`src/rtl/audio_pkg.sv`:
```
// Shared audio definitions: mixer FSM states, PSG ratio encodings and the output sample width.
package audio_pkg;

  localparam int unsigned SAMPLE_W = 16;

  localparam logic [1:0] PSG_RATIO_25  = 2'd0;
  localparam logic [1:0] PSG_RATIO_50  = 2'd1;
  localparam logic [1:0] PSG_RATIO_100 = 2'd2;

  typedef enum logic [2:0] {
    IDLE  = 3'd0,
    ACC0  = 3'd1,
    ACC1  = 3'd2,
    ACC2  = 3'd3,
    ACC3  = 3'd4,
    SCALE = 3'd5,
    SAT   = 3'd6,
    OUT   = 3'd7
  } mix_state_t;

endpackage

```
`src/rtl/mix_saturate.sv`:
```
// Combinational signed clamp from an ACC_W accumulator to an OUT_W sample.
//   value      in   ACC_W  signed accumulator value
//   clamped_c  out  OUT_W  value limited to the signed OUT_W range
module mix_saturate #(
  parameter int unsigned ACC_W = 22,
  parameter int unsigned OUT_W = 16
) (
  input  logic signed [ACC_W-1:0] value,
  output logic signed [OUT_W-1:0] clamped_c
);

  localparam logic signed [ACC_W-1:0] MAX_V = ACC_W'((2 ** (OUT_W - 1)) - 1);
  localparam logic signed [ACC_W-1:0] MIN_V = ACC_W'(-(2 ** (OUT_W - 1)));

  always_comb begin
    clamped_c = OUT_W'(value);
    if (value > MAX_V) begin
      clamped_c = OUT_W'(MAX_V);
    end else if (value < MIN_V) begin
      clamped_c = OUT_W'(MIN_V);
    end
  end

endmodule

```
`src/rtl/psg_mixer.sv`:
```
// Mixes the four PSG channels into a saturated signed left/right pair per sample_tick.
//   system_clock, reset          clock and asynchronous active-high reset
//   sample_tick                  request for a new mixed sample (taken only in IDLE)
//   ch1_wave..ch4_wave           signed channel inputs
//   NR50/NR51/NR52, psg_ratio    volume, routing, master enable and PSG ratio
//   left_sample/right_sample     signed mixed output pair
//   sample_valid / sample_ready  output handshake; pair held until accepted
//   busy, overrun                FSM active; sticky dropped-tick flag
module psg_mixer
  import audio_pkg::*;
#(
  parameter int unsigned IN_W  = 24,
  parameter int unsigned OUT_W = SAMPLE_W,
  parameter int unsigned ACC_W = 22
) (
  input  logic              system_clock,
  input  logic              reset,
  input  logic              sample_tick,
  input  logic [IN_W-1:0]   ch1_wave,
  input  logic [IN_W-1:0]   ch2_wave,
  input  logic [IN_W-1:0]   ch3_wave,
  input  logic [IN_W-1:0]   ch4_wave,
  input  logic [7:0]        NR50,
  input  logic [7:0]        NR51,
  input  logic [7:0]        NR52,
  input  logic [1:0]        psg_ratio,
  output logic [OUT_W-1:0]  left_sample,
  output logic [OUT_W-1:0]  right_sample,
  output logic              sample_valid,
  input  logic              sample_ready,
  output logic              busy,
  output logic              overrun
);

  localparam int unsigned TERM_W = IN_W - 8;

  mix_state_t state;

  // Snapshot holds each channel already shifted right by 8 (top TERM_W bits).
  logic signed [TERM_W-1:0] snap [4];
  logic [7:0]               nr51_s;
  logic [2:0]               vol_l_s;
  logic [2:0]               vol_r_s;
  logic                     master_s;
  logic [1:0]               ratio_s;
  logic signed [ACC_W-1:0]  acc_l;
  logic signed [ACC_W-1:0]  acc_r;

  logic signed [TERM_W-1:0] sel_term_c;
  logic                     route_l_c;
  logic                     route_r_c;
  logic signed [ACC_W-1:0]  term_c;
  logic [3:0]               vol_l_c;
  logic [3:0]               vol_r_c;
  logic signed [ACC_W-1:0]  mul_l_c;
  logic signed [ACC_W-1:0]  mul_r_c;
  logic signed [ACC_W-1:0]  scale_l_c;
  logic signed [ACC_W-1:0]  scale_r_c;
  logic signed [OUT_W-1:0]  sat_l_c;
  logic signed [OUT_W-1:0]  sat_r_c;
  logic                     unused_c;

  assign unused_c = ^{ch1_wave[7:0], ch2_wave[7:0], ch3_wave[7:0], ch4_wave[7:0],
                      NR50[7], NR50[3], NR52[6:0]};

  // Channel term and routing for the current ACC state.
  always_comb begin
    sel_term_c = '0;
    route_l_c  = 1'b0;
    route_r_c  = 1'b0;
    case (state)
      ACC0: begin sel_term_c = snap[0]; route_l_c = nr51_s[4]; route_r_c = nr51_s[0]; end
      ACC1: begin sel_term_c = snap[1]; route_l_c = nr51_s[5]; route_r_c = nr51_s[1]; end
      ACC2: begin sel_term_c = snap[2]; route_l_c = nr51_s[6]; route_r_c = nr51_s[2]; end
      ACC3: begin sel_term_c = snap[3]; route_l_c = nr51_s[7]; route_r_c = nr51_s[3]; end
      default: ;
    endcase
    term_c = master_s ? ACC_W'(sel_term_c) : '0;
  end

  // Master volume (vol+1)/8 followed by the PSG ratio shift.
  always_comb begin
    vol_l_c = {1'b0, vol_l_s} + 4'd1;
    vol_r_c = {1'b0, vol_r_s} + 4'd1;
    mul_l_c = (acc_l * $signed(ACC_W'(vol_l_c))) >>> 3;
    mul_r_c = (acc_r * $signed(ACC_W'(vol_r_c))) >>> 3;
    case (ratio_s)
      PSG_RATIO_100: begin scale_l_c = mul_l_c;        scale_r_c = mul_r_c;        end
      PSG_RATIO_50:  begin scale_l_c = mul_l_c >>> 1;  scale_r_c = mul_r_c >>> 1;  end
      default:       begin scale_l_c = mul_l_c >>> 2;  scale_r_c = mul_r_c >>> 2;  end
    endcase
  end

  mix_saturate #(.ACC_W(ACC_W), .OUT_W(OUT_W)) u_sat_l (.value(acc_l), .clamped_c(sat_l_c));
  mix_saturate #(.ACC_W(ACC_W), .OUT_W(OUT_W)) u_sat_r (.value(acc_r), .clamped_c(sat_r_c));

  // Mixer FSM with registered outputs.
  always_ff @(posedge system_clock or posedge reset) begin
    if (reset) begin
      state        <= IDLE;
      for (int i = 0; i < 4; i++) snap[i] <= '0;
      nr51_s       <= '0;
      vol_l_s      <= '0;
      vol_r_s      <= '0;
      master_s     <= 1'b0;
      ratio_s      <= '0;
      acc_l        <= '0;
      acc_r        <= '0;
      left_sample  <= '0;
      right_sample <= '0;
      sample_valid <= 1'b0;
      busy         <= 1'b0;
      overrun      <= 1'b0;
    end else begin
      case (state)
        IDLE: begin
          if (sample_tick) begin
            snap[0]  <= $signed(ch1_wave[IN_W-1:8]);
            snap[1]  <= $signed(ch2_wave[IN_W-1:8]);
            snap[2]  <= $signed(ch3_wave[IN_W-1:8]);
            snap[3]  <= $signed(ch4_wave[IN_W-1:8]);
            nr51_s   <= NR51;
            vol_l_s  <= NR50[6:4];
            vol_r_s  <= NR50[2:0];
            master_s <= NR52[7];
            ratio_s  <= psg_ratio;
            acc_l    <= '0;
            acc_r    <= '0;
            busy     <= 1'b1;
            state    <= ACC0;
            if (!NR52[7]) overrun <= 1'b0;
          end
        end
        ACC0, ACC1, ACC2, ACC3: begin
          if (route_l_c) acc_l <= acc_l + term_c;
          if (route_r_c) acc_r <= acc_r + term_c;
          state <= mix_state_t'(3'(state) + 3'd1);
        end
        SCALE: begin
          acc_l <= scale_l_c;
          acc_r <= scale_r_c;
          state <= SAT;
        end
        SAT: begin
          left_sample  <= sat_l_c;
          right_sample <= sat_r_c;
          sample_valid <= 1'b1;
          state        <= OUT;
        end
        OUT: begin
          if (sample_ready) begin
            sample_valid <= 1'b0;
            busy         <= 1'b0;
            state        <= IDLE;
          end
        end
        default: state <= IDLE;
      endcase
      // Any tick outside IDLE (including the OUT->IDLE cycle) is dropped.
      if (sample_tick && state != IDLE) overrun <= 1'b1;
    end
  end

endmodule

```
`config.mk`:
```
export PLATFORM = asap7
export DESIGN_NAME = psg_mixer
export DESIGN_NICKNAME = d
export VERILOG_FILES = /design/src/rtl/audio_pkg.sv /design/src/rtl/mix_saturate.sv /design/src/rtl/psg_mixer.sv
export SDC_FILE = /design/constraint.sdc
export NUM_CORES = 1
export LEC_CHECK = 0
export BUFFER_PORTS_ARGS = -buffer_cell BUFx2_ASAP7_75t_R
export CAP_MARGIN = 20
export CORE_MARGIN = 1
export CORE_UTILIZATION = 45
export CORNER = TC
export DETAILED_ROUTE_END_ITERATION = 8
export PLACE_DENSITY = 0.77
export SLEW_MARGIN = 20
export SYNTH_ARGS = -nofsm -noshare
export SYNTH_HDL_FRONTEND = slang
export SYNTH_HIERARCHICAL = 1
export SYNTH_MINIMUM_KEEP_SIZE = 0
export SYNTH_SLANG_ARGS = --single-unit
```
`constraint.sdc`:
```
# times in ps, capacitances in fF
create_clock -name system_clock -period 700 [get_ports system_clock]
set_input_delay 35 -clock system_clock [delete_from_list [all_inputs] [get_ports system_clock]]
set_output_delay 35 -clock system_clock [all_outputs]
set_load 0.5 [all_outputs]
```
==> flow_summary.toml, run 1 <==
[cts]
cts-buffers-inserted = 17
clock_latency_ps = 83
h-tree-depth = 4
clock-sinks = 163
tritoncts = "built"
cts_root_buf = "BUFx8"
clockBufferDepth = 2
clk_pin_slew_ps = 16

[timing]
maxSlewHeadroom_pct = 36.4
tightestPinTransition_ps = 204
worst_slack_ps = -0.702
rsz0062_at_grt = "yes"
finalHoldViolCount = 0
fin_crit_sh_pct = 100
setup_viol = 1
clock.fmax_ghz = 1.43
period_needed_ps = 701
drv_slew = 0
clock-skew-final_ps = 10.2

[routing]
num_vias = 22900
wl_m2_mm = 2.20
wl_m3_mm = 3.77
via_per_inst = 8.32
drt-total-wl_mm = 7.08
m4_length_microns = 932
post_drt_wl_per_cell_microns = 2.57
dr.pass1.iters = 4
drc = 0
ant_nets = 0
drtIter0Drc = 731

[synth]
synth_cell_types = 51
async_flop_share_pct = 100
synth_area_sq_um = 264
seq_area_frac_synth_pct = 23.4
synthesis.instances = 2115
yosysTopAreaCell = "DFFASRHQNx1"
yosysTopAreaCellShare_pct = 23.4
avgSynthCellArea_sq_um = 0.125
synth.top_cells.by_area = "DFFASRHQNx1 (23%), OA21x2 (7.8%), AO21x1 (6.1%), XNOR2x2 (4.9%), BUFx2 (4.5%)"
ys.flop_type = "DFFASRHQNx1"
yosys_warnings = 34
synth-seq-cells = 163

[place]
gp_congestion = 0.612
dp_hpwl_mm = 5.04
port-buffer-count = 119
dp.cells = 2516

[die]
ios = 161
num_rows = 89
core-area_sq_um = 581
die_h_microns = 26.2
initial_utilization_pct = 45.4
die_x_microns = 26.2
die_area_sq_um = 688

[worst_setup_path]
critPathBufInv = 4
r2r_slack_ps = -0.7
start_kind = "flop"
slowest_delay_ps = 67
required_ps = 754
cp_slowest_cell = "FAx1"
path_class = "flop to flop"
endpoint_kind = "flop"
cp_max_fo = 27
worstPathCellList = "BUFx6f, BUFx6f, BUFx4f, MAJx2, INVx1, OA21x2, OAI21x1, FAx1, XOR2x2, NAND2x1, OR4x1, AO32x1, MAJx2, MAJx2, OAI21x1, XNOR2x2, OR2x2, OA211x2, AO221x1, OAI22x1"
crit_top_cell = "MAJx2"
cp.arrival_ps = 754
critical_path.top_delay_family = "compound AO/OA/AOI/OAI gates"

[final_layout]
n_antenna_cell = 0
syn_to_final_growth_pct = 16.4
nNetsFinal = 2729
layout-drive-gt1-share_pct = 46.9
stdcell_count = 2753

[worst_hold_path]
hold_class = "input pin to flop"

[status]
violations = "setup timing"
status = "complete, but fails checks"

[grt]
grt_overflow = 0
grt_pass1_vias = 20300
grt.total_usage_pct = 12.0
grt_pass1_wl_mm = 10.9
grt_max_degree = 98

[run]
cap_violations = 0
-- repair_timing --
item                                    4_1_cts  5_1_grt
hold buffers                                164        3
pin swaps                                    21       19
hold endpoints to repair                     94       18
endpoints found under the setup margin       21       17
cloned                                        0        1
gates resized for setup                       5        7
setup buffers                                18       18
-- final timing paths --
| check | to | cells past startpoint | from |
|---|---|---|---|
| hold reg to reg | snap[51] | 1 | snap[51] |
| max in group asynchronous | acc_r[18] | 6 | reset |
| min in group asynchronous | nr51_s[3] | 5 | reset |
| hold / removal | snap[56] | 4 | ch1_wave[16] |
| setup / recovery | acc_r[12] | 20 | vol_r_s[0] |
| setup reg to reg | acc_r[12] | 20 | vol_r_s[0] |
-- kinds of logic after synthesis --
| logic type | share of synthesized area [%] |
|---|---|
| fa+ha+maj | 7.44 |
| compound gates | 32.1 |
| flops | 23.4 |
| simple gates | 20.6 |
| xor+xnor | 8.21 |
| other cells | 0.0166 |
| buf+inv | 8.33 |
-- cell type report --
class                   count  area (sq um)
multi-input cells        1597           181
tie cells                 163          7.13
well taps                 178          5.19
clock inverters            14          3.08
fillers                  2542           274
repair buffers            449          36.6
inverters                 171          7.73
clock buffers              18          5.38
flip-flops and latches    163          61.8
-- routing by layer --
layer  vias to the layer above  GRT usage [%]  share of wire, %
M1                        8182              -                 -
M2                       12500           26.5                31
M3                        2033           26.5                53
M4                         161           2.55                13
M5                           2           2.41               2.6
M6                           0              0                 0
M7                           -              0                 0
-- through the flow --
| step | util, % | area, sq um | worst slack [ps] | setup TNS, ps | hold WS [ps] |
|---|---|---|---|---|---|
| finish | 52.9 | 307 | -0.702 | -0.702 | 7.82 |
| global route | 52.9 | 307 | -18.4 | -33.7 | 5.19 |
| CTS | 52.4 | 305 | -1.99 | -1.99 | 0.870 |
| detailed placement | 48.6 | 282 | -32.1 | -285 | 58.3 |
| global placement | 48.5 | 282 | -19.4 | -128 | 57.9 |
| floorplan | - | 272 | -13.8 | -70.1 | 40.9 |
-- cells in the final DEF (no fill, tap or decap), drive strengths merged, types with 12 or more instances in the layout --
cell,synthesis,layout
OA22,39,39
OA222,21,21
OR2,57,57
AO22,21,21
AOI22,15,15
INV,171,178
TIEHI,1,163
XOR2,53,53
OAI21,73,73
DFFASRHQN,163,163
FA,41,41
OA21,201,201
OR3,99,99
OR4,52,52
XNOR2,82,82
AND4,24,24
AO221,16,16
BUF,183,467
AO21,185,185
NAND2,125,125
AO32,54,54
AOI211,12,12
AOI21,27,27
OA211,30,30
OA33,17,17
MAJ,86,86
AND3,34,34
AND2,112,112
NOR2,80,80
-- flip-flops by register name, summed over array words and instances, names as in the netlist --
name          flops
snap             64
acc_l            22
acc_r            22
left_sample      16
right_sample     16
nr51_s            8
state             3
vol_l_s           3
vol_r_s           3
ratio_s           2
busy              1
master_s          1
overrun           1
sample_valid      1
-- tightest hold or removal path, stage by stage --
cell,delay [ps]
BUFx2,15
BUFx2,17
BUFx2,17
OA21x2,22
-- cells in the mapped netlist (17+ instances only) --
library cell	number
NAND2x1	125
OA222x2	21
INVx1	168
AND2x2	112
MAJx2	86
OA211x2	30
DFFASRHQNx1	163
OR2x2	56
OR3x1	99
OA33x2	17
OA22x2	39
BUFx2	164
AO32x1	54
AO22x1	20
AND4x1	24
AO21x1	185
OA21x2	201
FAx1	41
AOI21x1	27
AND3x1	34
XOR2x2	53
XNOR2x2	80
NOR2x1	80
OAI21x1	73
OR4x1	50
Power of run 1 is not shown: default switching activity piles up to over one toggle a cycle in this logic, so the estimate is an artifact.
==> run 2, diff against run 1 <==
==> constraint.sdc (replaced) <==
# times in ps, capacitances in fF
create_clock -name system_clock -period 568 [get_ports system_clock]
set_input_delay 28.4 -clock system_clock [delete_from_list [all_inputs] [get_ports system_clock]]
set_output_delay 28.4 -clock system_clock [all_outputs]
set_load 0.5 [all_outputs]
==> flow_summary.toml, run 2 (same netlist as run 1, synthesis figures left out) <==
[grt]
grt_overflow = 0
grt_max_degree = 100
grt.total_usage_pct = 13.0
grt_pass1_wl_mm = 11.7
grt_pass1_vias = 22000

[timing]
drv_slew = 0
clock.fmax_ghz = 1.44
timing.hold.ws_ps = 3.60
worst_slack_ps = -127
maxSlewHeadroom_pct = 8.14
rsz0062_at_grt = "yes"
tightestPinTransition_ps = 294
clock-skew-final_ps = 10.1
period_needed_ps = 695
setup_tns_ps = -3407
fin_crit_sh_pct = 122
setup_viol = 42
finalHoldViolCount = 0

[final_layout]
nNetsFinal = 3024
fill_cells = 2512
final_common_cell = "BUFx3"
mostFrequentLayoutCells = "BUFx3 (361), BUFx2 (340), OA21x2 (201), AO21x1 (185)"
largest_reg_flops = 64
stdcell_count = 3048
layout-drive-gt1-share_pct = 52.6
syn_to_final_growth_pct = 26.2
largest_register = "snap"
n_antenna_cell = 0
top_regs = "snap: 64 flops, acc_l: 22 flops, acc_r: 22 flops"

[die]
ios = 161
core-area_sq_um = 581
initial_utilization_pct = 45.4
die_x_microns = 26.2
die_area_sq_um = 688
num_rows = 89
die_h_microns = 26.2

[worst_setup_path]
start_kind = "flop"
cp.arrival_ps = 765
r2r_slack_ps = -127
regToRegEndpoint = "acc_r[14]"
path_class = "flop to flop"
worstRegToRegCells = 21
cp_max_fo = 5
r2r-start = "vol_r_s[1]"
required_ps = 638
endpoint_kind = "flop"

[cts]
clock_latency_ps = 84
tritoncts = "built"
clock-sinks = 163
cts_root_buf = "BUFx8"
h-tree-depth = 4
clk_pin_slew_ps = 15
cts-buffers-inserted = 17
clockBufferDepth = 2

[routing]
ant_nets = 0
drtIter0Drc = 689
num_vias = 24300
via_per_inst = 7.98
drc = 0
dr.pass1.iters = 5
drt-total-wl_mm = 7.65
post_drt_wl_per_cell_microns = 2.51

[status]
status = "complete, but fails checks"
violations = "setup timing"

[worst_hold_path]
hold_path_end = "snap[57]"
hold_class = "input pin to flop"
worstHoldStart = "ch1_wave[17]"
worstHoldPathCells = 4

[run]
cap_violations = 0

[place]
dp.cells = 2747
dp_hpwl_mm = 5.31
gp_congestion = 0.617
port-buffer-count = 119
## run 2: changes by cell type in the layout (fill, tap and decap cells not counted), moves of 5 or more
cell    previous run  this run
AND2x2           112       107
AND2x4             0         5
BUFx2            287       340
BUFx3            145       361
BUFx4f             2         7
BUFx6f            12        35
INVx1            162       157
INVx2              5        11
## run 2: stage by stage
step           worst slack [ps]  utilization [%]  cell area [sq um]
2_1_floorplan              -146                -                272
3_3_place_gp               -135             52.3                304
3_5_place_dp               -147             52.3                304
4_1_cts                    -117             57.1                332
5_1_grt                    -139             57.4                334
6_report                   -127             57.4                334
## run 2: what timing repair did
item / CTS / global route
setup buffers: 38 / 15
resized for setup: 15 / 11
pin swaps: 67 / 49
gates cloned: 1 / 0
hold buffers: 218 / 2
endpoints found under the setup margin: 42 / 42
hold endpoints to repair: 149 / 5
## run 2: how the worst max path moves through the flow
stage / from / to / slack (ps)
6_report: vol_r_s[1] / acc_r[14] / -127
4_1_cts: vol_r_s[1] / acc_r[12] / -117
2_1_floorplan: vol_r_s[0] / acc_r[12] / -146
5_1_grt: vol_r_s[1] / acc_r[12] / -139
3_3_place_gp: vol_r_s[1] / acc_r[12] / -135
3_5_place_dp: vol_r_s[1] / acc_r[14] / -147
## run 2: layout make-up
type                       count  area [sq um]  share of cell area, %
multi-input combinational   1597           181                   54.2
timing repair buffer         744          62.7                   18.8
sequential                   163          61.8                   18.5
inverter                     171          7.79                   2.33
tie                          163          7.13                   2.14
clock buffer                  20          5.76                   1.73
tap                          178          5.19                   1.56
clock inverter                12          2.38                  0.713
## run 2: critical path, stage by stage (launching register included)
cell	delay [ps]
DFFASRHQNx1	68
BUFx3	25
XNOR2x2	36
OR2x2	25
BUFx3	19
BUFx6f	16
OR3x1	28
INVx1	14
FAx1	40
BUFx3	28
AO21x1	26
OR5x1	51
OA211x2	38
OR3x1	37
OA21x2	29
AO221x1	37
OA21x2	28
XNOR2x2	29
OA21x2	18
AO221x1	30
AO32x1	30
AO22x1	28
## run 2: routing by layer
| layer | routed length, microns | GRT usage [%] |
|---|---|---|
| M7 | 0 | 0 |
| M6 | 1 | 0 |
| M5 | 282 | 3.52 |
| M4 | 1020 | 3.05 |
| M3 | 4070 | 28.9 |
| M2 | 2280 | 27.3 |
Power of run 2 is left out for the same reason.
